[src/rtl/scc_pkg.sv]
// Shared widths, NOP encoding and FSM state encoding for the IF/ID buffer.
package scc_pkg;

  localparam int INSTR_W = 32;
  localparam int PC_W    = 32;
  localparam int ENTRY_W = INSTR_W + PC_W;

  localparam logic [INSTR_W-1:0] NOP_INSTR = 32'h0000_0000;

  typedef enum logic {
    ST_RUN    = 1'b0,
    ST_SHADOW = 1'b1
  } state_t;

  typedef struct packed {
    logic [PC_W-1:0]    pc;
    logic [INSTR_W-1:0] instr;
  } fetch_word_t;

  // Counter add that sticks at all-ones instead of wrapping.
  function automatic logic [31:0] sat_add(input logic [31:0] a, input logic [31:0] b);
    logic [32:0] sum;
    sum = {1'b0, a} + {1'b0, b};
    return sum[32] ? 32'hFFFF_FFFF : sum[31:0];
  endfunction

endpackage

[src/rtl/if_id_fifo_mem.sv]
// DEPTH-entry register FIFO holding {pc, instr}; reset is asynchronous active-low.
module if_id_fifo_mem
  import scc_pkg::*;
#(
  parameter int DEPTH = 2
) (
  input  logic                           clk,
  input  logic                           reset,
  input  logic                           clear,
  input  logic                           wr_en,
  input  logic                           rd_en,
  input  logic [ENTRY_W-1:0]             wr_data,
  output logic [ENTRY_W-1:0]             rd_data,
  output logic [$clog2(DEPTH+1)-1:0]     count
);

  localparam int PW = $clog2(DEPTH);
  localparam int CW = $clog2(DEPTH+1);
  localparam logic [CW-1:0] FULL = CW'(DEPTH);

  logic [ENTRY_W-1:0] mem [DEPTH];
  logic [PW-1:0]      wr_ptr;
  logic [PW-1:0]      rd_ptr;
  logic               do_wr;
  logic               do_rd;

  // A write into a full FIFO or a read from an empty one is silently dropped.
  assign do_wr = wr_en & (count != FULL);
  assign do_rd = rd_en & (count != '0);

  always_ff @(posedge clk or negedge reset) begin
    if (!reset) begin
      wr_ptr <= '0;
      rd_ptr <= '0;
      count  <= '0;
    end else if (clear) begin
      wr_ptr <= '0;
      rd_ptr <= '0;
      count  <= '0;
    end else begin
      if (do_wr) wr_ptr <= wr_ptr + 1'b1;
      if (do_rd) rd_ptr <= rd_ptr + 1'b1;
      case ({do_wr, do_rd})
        2'b10:   count <= count + CW'(1);
        2'b01:   count <= count - CW'(1);
        default: count <= count;
      endcase
    end
  end

  always_ff @(posedge clk) begin
    if (do_wr && !clear) mem[wr_ptr] <= wr_data;
  end

  assign rd_data = mem[rd_ptr];

endmodule

[src/rtl/if_id_buffer.sv]
// IF->ID skid FIFO with flush and prefetch-shadow drop; reset is asynchronous active-low.
// Define IF_ID_PERF_EN to add saturating stall_cycles / flushed_words counters.
module if_id_buffer
  import scc_pkg::*;
#(
  parameter int                 DEPTH    = 2,
  parameter int                 SHADOW   = 1,
  parameter logic [INSTR_W-1:0] NOP_WORD = NOP_INSTR
) (
  input  logic                       clk,
  input  logic                       reset,
  input  logic                       in_valid,
  input  logic [INSTR_W-1:0]         in_instr,
  input  logic [PC_W-1:0]            in_pc,
  output logic                       in_ready,
  output logic                       out_valid,
  output logic [INSTR_W-1:0]         out_instr,
  output logic [PC_W-1:0]            out_pc,
  input  logic                       out_ready,
  input  logic                       flush,
  output logic [$clog2(DEPTH+1)-1:0] count
`ifdef IF_ID_PERF_EN
  ,
  output logic [31:0]                stall_cycles,
  output logic [31:0]                flushed_words
`endif
);

  localparam int CW = $clog2(DEPTH+1);
  localparam logic [CW-1:0] FULL        = CW'(DEPTH);
  localparam logic [1:0]    SHADOW_LOAD = 2'(SHADOW);

  state_t      state, state_next;
  logic [1:0]  shadow_cnt, shadow_next;
  logic        push, pop;
  logic        store, take;
  fetch_word_t wr_word, head;

  // Ready only looks at registered state, so there is no out_ready->in_ready path.
  assign in_ready  = (count != FULL) | (state == ST_SHADOW);
  assign out_valid = (count != '0);
  assign push      = in_valid & in_ready;
  assign pop       = out_valid & out_ready;
  assign store     = push & (state == ST_RUN) & ~flush;
  assign take      = pop & ~flush;

  assign wr_word.pc    = in_pc;
  assign wr_word.instr = in_instr;

  if_id_fifo_mem #(
    .DEPTH(DEPTH)
  ) u_fifo (
    .clk     (clk),
    .reset   (reset),
    .clear   (flush),
    .wr_en   (store),
    .rd_en   (take),
    .wr_data (wr_word),
    .rd_data (head),
    .count   (count)
  );

  assign out_instr = out_valid ? head.instr : NOP_WORD;
  assign out_pc    = out_valid ? head.pc    : '0;

  always_ff @(posedge clk or negedge reset) begin
    if (!reset) begin
      state      <= ST_RUN;
      shadow_cnt <= '0;
    end else begin
      state      <= state_next;
      shadow_cnt <= shadow_next;
    end
  end

  // Flush (re)arms the shadow; each accepted word in the shadow burns one slot.
  always_comb begin
    state_next  = state;
    shadow_next = shadow_cnt;
    if (flush) begin
      if (SHADOW > 0) begin
        state_next  = ST_SHADOW;
        shadow_next = SHADOW_LOAD;
      end else begin
        state_next  = ST_RUN;
        shadow_next = '0;
      end
    end else if (state == ST_SHADOW && push) begin
      shadow_next = shadow_cnt - 2'd1;
      if (shadow_cnt == 2'd1) state_next = ST_RUN;
    end
  end

`ifdef IF_ID_PERF_EN
  logic [31:0] drop_add;

  always_comb begin
    drop_add = 32'd0;
    if (flush)                            drop_add = 32'(count);
    else if (state == ST_SHADOW && push)  drop_add = 32'd1;
  end

  always_ff @(posedge clk or negedge reset) begin
    if (!reset) begin
      stall_cycles  <= '0;
      flushed_words <= '0;
    end else begin
      stall_cycles  <= sat_add(stall_cycles, {31'b0, in_valid & ~in_ready});
      flushed_words <= sat_add(flushed_words, drop_add);
    end
  end
`else
  // Perf counters compiled out: no extra ports or state.
`endif

endmodule

[config.mk]
export PLATFORM = asap7
export DESIGN_NAME = if_id_buffer
export DESIGN_NICKNAME = d
export VERILOG_FILES = /design/src/rtl/scc_pkg.sv /design/src/rtl/if_id_fifo_mem.sv /design/src/rtl/if_id_buffer.sv
export SDC_FILE = /design/constraint.sdc
export NUM_CORES = 1
export LEC_CHECK = 0
export BUFFER_PORTS_ARGS = -buffer_cell BUFx4_ASAP7_75t_R
export CORE_ASPECT_RATIO = 1.25
export CORE_MARGIN = 0.75
export CORE_UTILIZATION = 26
export CORNER = BC
export DETAILED_ROUTE_END_ITERATION = 6
export PLACE_DENSITY = 0.5
export SLEW_MARGIN = 30
export SYNTH_ARGS = -nofsm -noshare
export SYNTH_HDL_FRONTEND = slang
export SYNTH_HIERARCHICAL = 1
export SYNTH_MINIMUM_KEEP_SIZE = 0
export SYNTH_SLANG_ARGS = --single-unit
[constraint.sdc]
# times in ps, capacitances in fF
create_clock -name clk -period 275 [get_ports clk]
set_input_delay 41.25 -clock clk [delete_from_list [all_inputs] [get_ports clk]]
set_output_delay 41.25 -clock clk [all_outputs]
set_load 5 [all_outputs]
# Word-level counts from Yosys, hierarchy flattened
# Memory sizes are Yosys's and may differ from the RTL's.
# Index checks and enable logic that the tools add are counted.
# word_totals
elab_cells	50
mem_bits_rw	128
reg_bits	7
inputBits	69
memories	1
# classes
n_reduce_logical	10
n_eq_ne	4
n_addsub	5
n_mux	15
bitwise_logic	10
# mem_list
memory	depth	width	rd	rd_ports_with_merged_regs	write_ports	line_no	text
u_fifo.mem	2	64	1	0	1	if_id_fifo_mem.sv:21	logic [ENTRY_W-1:0] mem [DEPTH];
# op_table
op	count
$mux W32	2
$reduce_bool A2 Y1	5
$mux W1	9
$and A1 B1 Y1	7
$mux W2	3
$eq A2 B1 Y1 const B	2
$pmux W2 S2	1
$sub A2 B1 Y2 const B	2
$reduce_bool A3 Y1	1
$add A1 B1 Y1 const B	2
$add A2 B1 Y2 const B	1
$eq A2 B2 Y1 const B	1
$logic_and A1 B1 Y1	2
$ne A2 B2 Y1 const B	1
$not A1 Y1	2
$reduce_and A2 Y1	1
$logic_not A1 Y1	1
$or A1 B1 Y1	1

# Logic depth before layout (Yosys ltp)
# Gate-level depths: netlist of run 1.
# logic_depth
ltp_word	9
depth_mapped	8

# Cells and area by module
# The synthesis of run 1 kept the hierarchy.
# by_module_without_submodules
mod	seq_area_each_um2	cells_per_inst	instances	area_each_um2
if_id_fifo_mem	38.841	661	1	86.226
if_id_buffer	1.137	94	1	12.189

# Least setup slack after synthesis of run 1
# No wires, ideal clock.
# synth_path
path_kind	flip-flop to flip-flop
start	reg u_fifo.count[1]
end	mem u_fifo/mem[1][57] in the netlist's numbering
t_required_ps	260.0
path_slack_ps	34.6
t_arrival_ps	225.4
synth_period_minus_slack_ps	240.4
setup_time_ps	15.0
stages_incl_launch_ff	8
cell_sequence	DFFASRHQNx1 > INVx1 > INVx1 > OA21x2 > OA211x2 > NAND2x2 > BUFx2 > AO21x2
# synth_via
elab_chain_cells	9
# synth_rtl
element	line_no	text
from (decl)	if_id_fifo_mem.sv:14	output logic [$clog2(DEPTH+1)-1:0] count
from (signal assigned)	if_id_fifo_mem.sv:44	2'b10: count <= count + CW'(1);
from (signal assigned)	if_id_fifo_mem.sv:45	2'b01: count <= count - CW'(1);
from (signal assigned)	if_id_fifo_mem.sv:46	default: count <= count;
$ne A2 B2 Y1	if_id_buffer.sv:40	assign in_ready = (count != FULL) | (state == ST_SHADOW);
$or A1 B1 Y1	if_id_buffer.sv:40	
$and A1 B1 Y1	if_id_buffer.sv:42	assign push = in_valid & in_ready;
$and A1 B1 Y1 (2 in series)	if_id_buffer.sv:44	assign store = push & (state == ST_RUN) & ~flush;
named net store	if_id_buffer.sv:36	logic store, take;
$and A1 B1 Y1	if_id_fifo_mem.sv:28	assign do_wr = wr_en & (count != FULL);
$logic_and A1 B1 Y1	if_id_fifo_mem.sv:52	if (do_wr && !clear) mem[wr_ptr] <= wr_data;
$mux W1	if_id_fifo_mem.sv:52	
$mux W1 (not written as such)	if_id_fifo_mem.sv:52	
to (decl)	if_id_fifo_mem.sv:21	
# The timed path passes the listed nets, and every way through them passes these cells.

==> results of run 1 <==
==> layer usage <==
layer	vias up	GRT usage, %	routed length, um
M7	-	0	0
M6	0	0	0
M5	0	1.99	67
M4	85	1.60	97
M3	263	13.3	1200
M2	3744	13.7	986
M1	2886	-	-
==> through the flow <==
stage | setup slack, ps | cell area, sq um | hold slack [ps] | util [%]
2_1_floorplan | 34.6 | 98.6 | 24.3 | -
3_3_place_gp | 20.2 | 114 | 44.2 | 30.3
3_5_place_dp | 19.3 | 114 | 44.4 | 30.3
4_1_cts | -1.83 | 126 | 0.0273 | 33.6
5_1_grt | -10.8 | 130 | 0.348 | 34.7
6_report | -2.53 | 130 | 2.35 | 34.7
==> power by group <==
group | total (mW) | internal [mW] | switching [mW]
Combinational | 0.678 | 0.412 | 0.266
Sequential | 1.13 | 0.992 | 0.136
Clock | 1.06 | 0.692 | 0.371
Total | 2.87 | 2.10 | 0.774
==> flip-flops by register name, indices dropped and copies added, names as in the netlist <==
| register | count |
|---|---|
| u_fifo/mem | 128 |
| shadow_cnt | 2 |
| u_fifo/count | 2 |
| state | 1 |
| u_fifo/rd_ptr | 1 |
| u_fifo/wr_ptr | 1 |
==> cell type report <==
cell class | count | area share [%]
Tie cell | 7 | 0.235
Multi-Input combinational cell | 483 | 37.9
Clock inverter | 9 | 0.570
Clock buffer | 23 | 5.00
Inverter | 75 | 2.57
Sequential cell | 135 | 30.7
Timing Repair Buffer | 239 | 19.5
Tap cell | 160 | 3.58
==> worst min-delay path by stage <==
stage	start	end	cells past startpoint
floorplan	reset	shadow_cnt[0]	0
global placement	u_fifo/mem[1][4]	u_fifo/mem[1][4]	2
detailed placement	u_fifo/mem[1][42]	u_fifo/mem[1][42]	2
CTS	in_instr[12]	u_fifo/mem[0][12]	2
global route	in_instr[4]	u_fifo/mem[0][4]	2
finish	in_instr[30]	u_fifo/mem[0][30]	2
==> cells by family (layout without fill, tap and decap cells) <==
logic type | Yosys count | count (layout)
flip-flops | 135 | 135
buffers and inverters | 136 | 346
other | 2 | 7
AND/OR/NAND/NOR | 213 | 214
XOR/XNOR | 2 | 2
AO/OA/AOI/OAI | 267 | 267
==> layout by cell type, fill, tap and decap left out, types with 2 or more instances in the layout <==
master	netlist	routed
AND2x2	27	27
AND2x4	41	41
AND3x1	68	68
AO21x1	112	112
AO21x2	21	21
AOI21x1	64	64
BUFx10	0	2
BUFx12	0	2
BUFx16f	0	19
BUFx2	28	57
BUFx24	0	3
BUFx3	11	18
BUFx4	0	126
BUFx4f	0	9
BUFx6f	15	21
BUFx8	0	4
DFFASRHQNx1	7	7
DFFHQNx1	128	128
INVx1	74	72
INVx2	0	2
INVx3	0	6
INVx5	0	3
NAND2x1	66	46
NAND2x2	1	21
NOR2x1	2	2
OA211x2	3	3
OA21x2	66	66
OR3x1	5	5
TIEHIx1	2	7
==> worst reg2reg max path, delay by kind of cell, from the launching register on <==
family,cells,stage delay (ps)
compound gates,3,88
buf+inv,3,62
simple gates,1,58
flops,1,46
==> what timing repair did <==
item,4_1_cts,5_1_grt
endpoints found under the setup margin,34,43
gates resized for setup,3,38
gates cloned,3,7
endpoints found under the hold margin,62,0
hold buffers,56,0
pin swaps,1,13
setup buffers,2,12
==> metrics.md, run 1 <==
| Metric | Value |
|---|---|
| Netlist cell types | `28` |
| Top-count cell post-synth | `DFFHQNx1` |
| Startpoint types | `flop` |
| Post-DP HPWL | `1.43 mm` |
| DIE WIDTH | `18.9 um` |
| Actual slew at the worst max-slew pin | `137 ps` |
| Clk sinks | `135` |
| CP Cell Sequence | `BUFx3 > NAND2x1 > OA21x2 > AND2x2 > BUFx4` |
| Later-pin clock latency in the skew report | `60 ps` |
| Worst setup startpoint | `u_fifo/rd_ptr` |
| Slack of the worst reg-to-reg path | `14 ps` |
| Pre-antenna DRT Iters | `3` |
| Clock Path Buffers | `2` |
| Buf/Inv on CP | `2` |
| Status | `finished with violations` |
| Largest fanout on the critical path | `23` |
| IO Count | `137` |
| Largest net degree at the start of global routing | `65` |
| Top post-synthesis cells by area | `DFFHQNx1, AO21x1, AOI21x1` |
| RSZ-0062 raised after global routing | `yes` |
| R2R Path Start | `u_fifo/count[1]` |
| Cts bufs inserted | `17` |
| Largest area contributor in the netlist | `DFFHQNx1` |
| Critical Path RT | `234 ps` |
| Vias | `6978` |
| Number of synthesized register bits | `135` |
| Sequential fraction of the synthesis area | `40.6%` |
| Diodes inserted | `0` |
| Worst setup path class | `flop to output port` |
| Pwr Total | `2.87 mW` |
| Worst reg2reg endpoint | `u_fifo/mem[1][30]` |
| Area Growth Syn to Fin | `32.5%` |
| NumNets Final | `1027` |
| Slowest stage delay, CP | `59 ps` |
| Cell Pwr Density | `22000 nW/um^2` |
| Adder-cell share of the synthesized area | `0%` |
| Final setup vio count | `7` |
| Post-route setup TNS | `-6.24 ps` |
| FF+latch area | `40.0 sq um` |
| Die H | `23.3 um` |
| Setup ws final | `-2.53 ps` |
| Area taken by multi-input logic gates | `49.4 sq um` |
| Clock transition at the registers of the reported paths | `11 ps` |
| Post-synthesis compound-gate area fraction | `27.0%` |
| Initial Utilization | `26.2%` |
| Port-buffer cells | `136` |
| Xor/xnor share of the synthesized area | `0.326%` |
| CP Depth | `5` |
| YS warnings | `33` |
| R2R cell count | `7` |
| First-pass GRT wire length | `3.47 mm` |
| Simple-Gate Fraction of Synth Area | `21.6%` |
| Number of remaining DRC errors | `0` |
| Final clock skew | `5.09 ps` |
| Root Buffer | `BUFx8` |
| Routed len/inst | `2.08 um` |
| Maximum level of the CTS H-tree | `4` |
| Slew headroom | `57.0%` |
| Critical path endpoint | `out_pc[23]` |
| Main combinational cell family by area after synthesis | `compound AO/OA/AOI/OAI gates` |
| HP Class | `input pin to flop` |
| Final period utilization | `101%` |
| CTS tree | `built` |
| Synth Area per Inst | `0.130 sq um` |
| Post-synthesis cell count | `755` |
| Wirelength, routed | `2.35 mm` |
| Initial DRC count | `112` |
| Fin. max-slew vios | `0` |
| Filler Cell Count | `1781` |
| Total die area | `439 sq um` |
| GR Overflow Total | `0` |
| Synth async-reset ratio | `5.19%` |
| Failing checks | `negative setup slack` |
| Peak supply drop | `6570 uV` |
| Fraction of layout cells with a size suffix above 1 | `47.1%` |
| Critical path's top delay family | `flip-flops` |
| RePlAce Congestion | `0.517` |
| DR vias/cell | `6.17` |
| CORE AREA | `376 sq um` |
| Synth Flop Type | `DFFHQNx1` |
| Final Critical Period | `278 ps` |
| Max-cap violations | `0` |
| Static Leak | `94.8 nW` |
| Synth top area share | `37.9%` |
| Std-Cell Rows | `80` |
| Crit path max-delay cell type | `DFFASRHQNx1` |
| Critical path endpoint category | `output port` |
| Max Freq | `3600 MHz` |
| Routed Antenna Nets | `0` |
| Post-route insts no fill | `1131` |
| Vias in the first global route | `6849` |
| Placed Instances | `1019` |
| Arrival @ worst endpoint | `236 ps` |
| Total GRT Usage | `6.31%` |
| Post-synth top cells | `DFFHQNx1, AO21x1, INVx1` |
| Final hold vios | `0` |
| Post-Syn Area | `98.4 sq um` |
Power figures use the tool's default switching activity.
==> run 2, diff against run 1 <==
--- a/config.mk
+++ b/config.mk
@@ -5,14 +5,14 @@
 export SDC_FILE = /design/constraint.sdc
 export NUM_CORES = 1
 export LEC_CHECK = 0
-export BUFFER_PORTS_ARGS = -buffer_cell BUFx4_ASAP7_75t_R
+export BUFFER_PORTS_ARGS = -buffer_cell BUFx2_ASAP7_75t_R
 export CORE_ASPECT_RATIO = 1.25
 export CORE_MARGIN = 0.75
 export CORE_UTILIZATION = 26
 export CORNER = BC
 export DETAILED_ROUTE_END_ITERATION = 6
 export PLACE_DENSITY = 0.5
-export SLEW_MARGIN = 30
+export SLEW_MARGIN = 5
 export SYNTH_ARGS = -nofsm -noshare
 export SYNTH_HDL_FRONTEND = slang
 export SYNTH_HIERARCHICAL = 1
==> run 2 against run 1 <==
The flow now finishes without violations. Power is 8.2% higher. Sequential power hardly changed. Clock-buffer cell count up 4. Cell area fell by 1.9%. Via count increased by 0.62%. Register-to-register slack improved by 15 ps. Global-route usage about the same. Hold slack improved by 4.6 ps. Non-clock buffer count grew 3. Clock power is 26% higher. Critical path type unchanged. Highest routed layer unchanged.
==> metrics.md, run 2 (synthesis results as in run 1) <==
| Metric | Value |
|---|---|
| Clock power frac | `43.1%` |
| Pwr Total | `3.11 mW` |
| Actual slew at the worst max-slew pin | `146 ps` |
| Number of remaining DRC errors | `0` |
| GR Overflow Total | `0` |
| Total die area | `439 sq um` |
| First-pass GRT wire length | `3.49 mm` |
| Worst setup path class | `flop to output port` |
| Largest net degree at the start of global routing | `65` |
| Routed Antenna Nets | `0` |
| Largest fanout on the critical path | `14` |
| Wirelength, routed | `2.28 mm` |
| Port-buffer cells | `136` |
| Post-DP HPWL | `1.42 mm` |
| Combinational power share | `20.8%` |
| Static Leak | `89.9 nW` |
| Routed len/inst | `2.01 um` |
| Filler Cell Count | `1851` |
| CP Cell Sequence | `BUFx6f > BUFx12f > NAND2x2 > OA21x2 > AND2x4 > BUFx6f` |
| Initial Utilization | `26.2%` |
| NumNets Final | `1030` |
| Slack of the worst reg-to-reg path | `29 ps` |
| Critical path's top delay family | `flip-flops` |
| Vias in the first global route | `6912` |
| Final clock skew | `4.94 ps` |
| RePlAce Congestion | `0.520` |
| Pre-CTS setup slack | `16.8 ps` |
| Max FFs per register | `128` |
| Post-layout util | `34.1%` |
| HP Class | `input pin to flop` |
| Critical Path RT | `234 ps` |
| Most frequent cells in the layout | `BUFx2, DFFHQNx1, AO21x1` |
| Root Buffer | `BUFx8` |
| Max Freq | `3670 MHz` |
| Post-Place Cell Area | `110 sq um` |
| Std-Cell Rows | `80` |
| Final setup vio count | `0` |
| Clock Path Buffers | `2` |
| Sw Share | `25.2%` |
| DIE WIDTH | `18.9 um` |
| Fraction of layout cells with a size suffix above 1 | `46.4%` |
| Peak supply drop | `6320 uV` |
| Setup ws final | `2.19 ps` |
| Final Critical Period | `273 ps` |
| Fin Hold WS | `6.93 ps` |
| RSZ-0062 raised after global routing | `yes` |
| Status | `finished, final reports clean` |
| Slowest stage delay, CP | `58 ps` |
| Initial DRC count | `115` |
| Pre-antenna DRT Iters | `4` |
| Total GRT Usage | `6.36%` |
| Critical path endpoint category | `output port` |
| Clk sinks | `135` |
| Maximum level of the CTS H-tree | `4` |
| Cts bufs inserted | `17` |
| Biggest register | `u_fifo/mem` |
| Max-cap violations | `0` |
| Die H | `23.3 um` |
| FF+latch area | `40.0 sq um` |
| Sequential share of power | `36.1%` |
| Final period utilization | `99.2%` |
| DR vias/cell | `6.19` |
| Switching power | `0.783 mW` |
| IO Count | `137` |
| CTS tree | `built` |
| Diodes inserted | `0` |
| Crit path max-delay cell type | `DFFASRHQNx1` |
| Area Growth Syn to Fin | `30.0%` |
| Area taken by multi-input logic gates | `48.9 sq um` |
| Cell mode on critical path | `BUFx6f` |
| Startpoint types | `flop` |
| Most common cell after layout, fill and taps aside | `BUFx2` |
| Final hold vios | `0` |
| Final Cell Area | `128 sq um` |
| Slew headroom | `54.2%` |
| CORE AREA | `376 sq um` |
| Internal power | `2.32 mW` |
| Buf/Inv on CP | `3` |
| Largest regs | `u_fifo/mem (128), shadow_cnt (2), u_fifo/count (2)` |
| Fin. max-slew vios | `0` |
| Clock transition at the registers of the reported paths | `10 ps` |
| Later-pin clock latency in the skew report | `60 ps` |
| Vias | `7021` |
| Arrival @ worst endpoint | `232 ps` |
| Cell Pwr Density | `24300 nW/um^2` |
==> run 2: timing repair <==
action | 4_1_cts | 5_1_grt
setup buffers | 4 | 0
pin swaps | 1 | 13
cloned | 3 | 2
endpoints found under the setup margin | 52 | 52
endpoints found under the hold margin | 75 | 0
hold buffers | 69 | 0
resized for setup | 10 | 44
==> run 2: layout make-up <==
type	count	area share [%]
tie	7	0.239
clock buffer	27	6.87
tap	160	3.65
inverter	75	2.62
sequential	135	31.2
clock inverter	5	0.570
timing repair buffer	242	16.6
multi-input combinational	483	38.2
==> run 2: worst min-delay path, cell delays in order <==
cell,delay [ps]
BUFx2,10
BUFx2,13
AO21x1,14
==> run 2: power by group through the flow <==
stage | Combinational [mW] | Clock (mW) | Sequential (mW)
after floorplan | 0.543 | 0 | 1.13
after global placement | 0.610 | 0 | 1.13
after detailed placement | 0.612 | 0 | 1.13
after CTS | 0.640 | 1.35 | 1.12
after global routing | 0.683 | 1.38 | 1.13
final | 0.648 | 1.34 | 1.12
==> run 2: metrics by stage <==
step	setup TNS (ps)	cells
3_3_place_gp	0	1024
5_1_grt	-98.1	1134
3_5_place_dp	0	1024
6_report	0	1134
2_1_floorplan	0	760
4_1_cts	-30.4	1132
==> run 2: per-layer routing <==
layer | wire, um | track usage, %
M5 | 80 | 2.45
M3 | 1100 | 13.0
M6 | 0 | 0
M7 | 0 | 0
M2 | 975 | 13.9
M4 | 123 | 1.69
==> run 2: final timing paths <==
path                                   start                 to  depth (start not counted)
setup / recovery               u_fifo/rd_ptr         out_pc[14]                          6
hold / removal                      in_pc[8]  u_fifo/mem[0][40]                          3
setup reg to reg             u_fifo/count[1]  u_fifo/mem[1][59]                          8
hold reg to reg            u_fifo/mem[1][52]  u_fifo/mem[1][52]                          2
max in group asynchronous              reset      u_fifo/rd_ptr                          4
min in group asynchronous              reset      shadow_cnt[1]                          4
==> run 3, diff against run 2 <==
--- a/config.mk
+++ b/config.mk
@@ -15,6 +15,4 @@
 export SLEW_MARGIN = 5
 export SYNTH_ARGS = -nofsm -noshare
 export SYNTH_HDL_FRONTEND = slang
-export SYNTH_HIERARCHICAL = 1
-export SYNTH_MINIMUM_KEEP_SIZE = 0
 export SYNTH_SLANG_ARGS = --single-unit
==> run 3 against run 2 <==
Register-to-register slack improved by 30 ps. Sequential cell count unchanged. Cell area decreased by 11%. Area after synthesis decreased by 8.1%. Critical path depth decreased by 1. Cell count decreased by 7.9%. Global-route usage decreased by 0.18 points. Setup slack improved by 10 ps. Power decreased by 13%. Maximum frequency increased by 3.9%. Utilization decreased by 1.0 points. First-iteration DRC count decreased by 24%. Highest routed layer unchanged.
==> metrics.md, run 3 <==
| Metric | Value |
|---|---|
| Status | `finished, final reports clean` |
| Total GRT Usage | `6.18%` |
| FF+latch area | `40.0 sq um` |
| Crit path max-delay cell type | `DFFASRHQNx1` |
| Adder-cell share of the synthesized area | `0%` |
| Startpoint types | `flop` |
| RePlAce Congestion | `0.507` |
| Critical path endpoint | `out_pc[21]` |
| Clk sinks | `135` |
| NumNets Final | `946` |
| Number of synthesized register bits | `135` |
| IO Count | `137` |
| Top-count cell post-synth | `NAND2x1` |
| Vias in the first global route | `6262` |
| Placed Instances | `934` |
| Cell Pwr Density | `23600 nW/um^2` |
| Static Leak | `73.3 nW` |
| Most common cell after layout, fill and taps aside | `BUFx2` |
| Fin. max-slew vios | `0` |
| Clock Path Buffers | `2` |
| Netlist cell types | `28` |
| GR Overflow Total | `0` |
| Main combinational cell family by area after synthesis | `compound AO/OA/AOI/OAI gates` |
| Total die area | `407 sq um` |
| Initial DRC count | `87` |
| Die H | `22.4 um` |
| Final hold vios | `0` |
| Most frequent cells in the layout | `BUFx2, DFFHQNx1, NAND2x1` |
| Slowest stage delay, CP | `42 ps` |
| Max Freq | `3810 MHz` |
| Filler Cell Count | `1676` |
| Post-route setup TNS | `0 ps` |
| R2R cell count | `4` |
| Diodes inserted | `0` |
| Clock transition at the registers of the reported paths | `12 ps` |
| Worst setup startpoint | `u_fifo.rd_ptr` |
| CTS tree | `built` |
| Final period utilization | `95.5%` |
| WL M4 | `124 um` |
| Worst setup path class | `flop to output port` |
| Post-synth top cells | `NAND2x1, DFFHQNx1, INVx1` |
| DIE WIDTH | `18.2 um` |
| Largest regs | `u_fifo.mem (128), shadow_cnt (2), u_fifo.count (2)` |
| Top post-synthesis cells by area | `DFFHQNx1, NAND2x1, AOI21x1` |
| Peak supply drop | `8040 uV` |
| Post-DP HPWL | `1.29 mm` |
| Worst reg2reg endpoint | `u_fifo.mem[1][22]` |
| First-pass GRT wire length | `3.14 mm` |
| Number of remaining DRC errors | `0` |
| Post-synthesis cell count | `679` |
| YS warnings | `1` |
| Max FFs per register | `128` |
| Largest fanout on the critical path | `31` |
| Arrival @ worst endpoint | `221 ps` |
| RSZ-0062 raised after global routing | `yes` |
| Biggest register | `u_fifo.mem` |
| CP Cell Sequence | `BUFx6f > BUFx24 > NAND2x1 > OA211x2 > BUFx2` |
| Post-route insts no fill | `1044` |
| Routed len/inst | `1.91 um` |
| M2 wire length | `826 um` |
| Setup ws final | `12.3 ps` |
| Post-Place Cell Area | `102 sq um` |
| Cts bufs inserted | `17` |
| HP Class | `input pin to flop` |
| Pre-antenna DRT Iters | `3` |
| Slew headroom | `45.3%` |
| Slack of the worst reg-to-reg path | `59 ps` |
| Initial Utilization | `26.2%` |
| R2R Path Start | `state` |
| Largest area contributor in the netlist | `DFFHQNx1` |
| M3 WL | `977 um` |
| Critical path endpoint category | `output port` |
| Pre-CTS setup slack | `52.0 ps` |
| CORE AREA | `346 sq um` |
| Root Buffer | `BUFx4` |
| Synth async-reset ratio | `5.19%` |
| Final Critical Period | `263 ps` |
| Pwr Total | `2.70 mW` |
| Port-buffer cells | `136` |
| Post-synthesis compound-gate area fraction | `31.8%` |
| Synth top area share | `41.3%` |
| Final clock skew | `3.62 ps` |
| Final setup vio count | `0` |
| Wirelength, routed | `1.99 mm` |
| Synth Area per Inst | `0.133 sq um` |
| Std-Cell Rows | `77` |
| Xor/xnor share of the synthesized area | `0.355%` |
| Final Cell Area | `114 sq um` |
| Routed Antenna Nets | `0` |
| Max-cap violations | `0` |
| Actual slew at the worst max-slew pin | `175 ps` |
| Fraction of layout cells with a size suffix above 1 | `46.0%` |
| Simple-Gate Fraction of Synth Area | `13.8%` |
| Vias | `6463` |
| Area taken by multi-input logic gates | `41.8 sq um` |
| Maximum level of the CTS H-tree | `4` |
| Critical Path RT | `234 ps` |
| Post-Syn Area | `90.5 sq um` |
| Synth Flop Type | `DFFHQNx1` |
| Largest net degree at the start of global routing | `66` |
| Area Growth Syn to Fin | `26.3%` |
| Later-pin clock latency in the skew report | `62 ps` |
| Sequential fraction of the synthesis area | `44.2%` |
| DR vias/cell | `6.19` |
-- run 3: changes by cell type in the layout (fill, tap and decap cells not counted), sizes merged, moves of 3 or more --
cell | before | now
AND2 | 68 | 4
NAND2 | 67 | 130
BUF | 269 | 255
AND3 | 68 | 3
AO21 | 133 | 68
OR3 | 5 | 2
OA211 | 3 | 65
-- run 3: repair_timing --
action,4_1_cts,5_1_grt
endpoints found under the setup margin,47,27
setup buffers,5,0
resized for setup,5,3
pin swaps,1,3
gates cloned,2,0
hold buffers,70,1
hold endpoints to repair,137,1
-- run 3: kinds of logic (layout without fill, tap and decap cells) --
family                 Yosys count  after routing
AO/OA/AOI/OAI                  270            270
AND/OR/NAND/NOR                142            142
flip-flops                     135            135
buffers and inverters          129            334
XOR/XNOR                         2              2
other                            1              7
-- run 3: final cells by class --
class	count	area share [%]
clock buffers	24	4.28
clock inverters	8	0.587
repair buffers	231	16.6
well taps	154	3.93
multi-input cells	414	36.6
inverters	71	2.74
flip-flops and latches	135	35.0
tie cells	7	0.268
-- run 3: worst min-delay path by stage --
| stage | start | endpoint | slack, ps | cells past startpoint |
|---|---|---|---|---|
| floorplan | reset | shadow_cnt[0] | 24 | 0 |
| global placement | u_fifo.mem[1][0] | u_fifo.mem[1][0] | 45 | 2 |
| detailed placement | u_fifo.mem[1][40] | u_fifo.mem[1][40] | 45 | 2 |
| CTS | in_pc[10] | u_fifo.mem[0][42] | 0.4 | 3 |
| global route | in_instr[15] | u_fifo.mem[0][15] | 0.6 | 3 |
| finish | in_instr[16] | u_fifo.mem[0][16] | 4 | 3 |
-- run 3: power by group --
group,switching [mW],total [mW],leakage [nW],internal [mW]
Combinational,0.262,0.618,49.0,0.355
Clock,0.327,0.842,5.15,0.515
Sequential,0.166,1.24,19.1,1.07
Total,0.755,2.70,73.3,1.94
-- run 3: through the flow --
| step | hold slack (ps) | utilization (%) |
|---|---|---|
| finish | 4.06 | 33.0 |
| global route | 0.569 | 33.0 |
| CTS | 0.427 | 33.0 |
| detailed placement | 44.7 | 29.5 |
| global placement | 44.8 | 29.5 |
| floorplan | 24.3 | - |
-- run 3: critical path: cells and delay by family (launching register included) --
kind	cells	cell delay, ps
AOI/OAI and AO/OA	1	20
and+or+nand+nor	1	16
DFF	1	42
buffers and inverters	3	57
-- run 3: per-layer routing --
metal,track usage [%],share of wire [%],vias up
M3,12.5,49,260
M4,1.97,6.2,83
M7,0,0,-
M5,2.06,3.3,0
M6,0,0,0
M1,-,-,2652
M2,13.6,41,3468
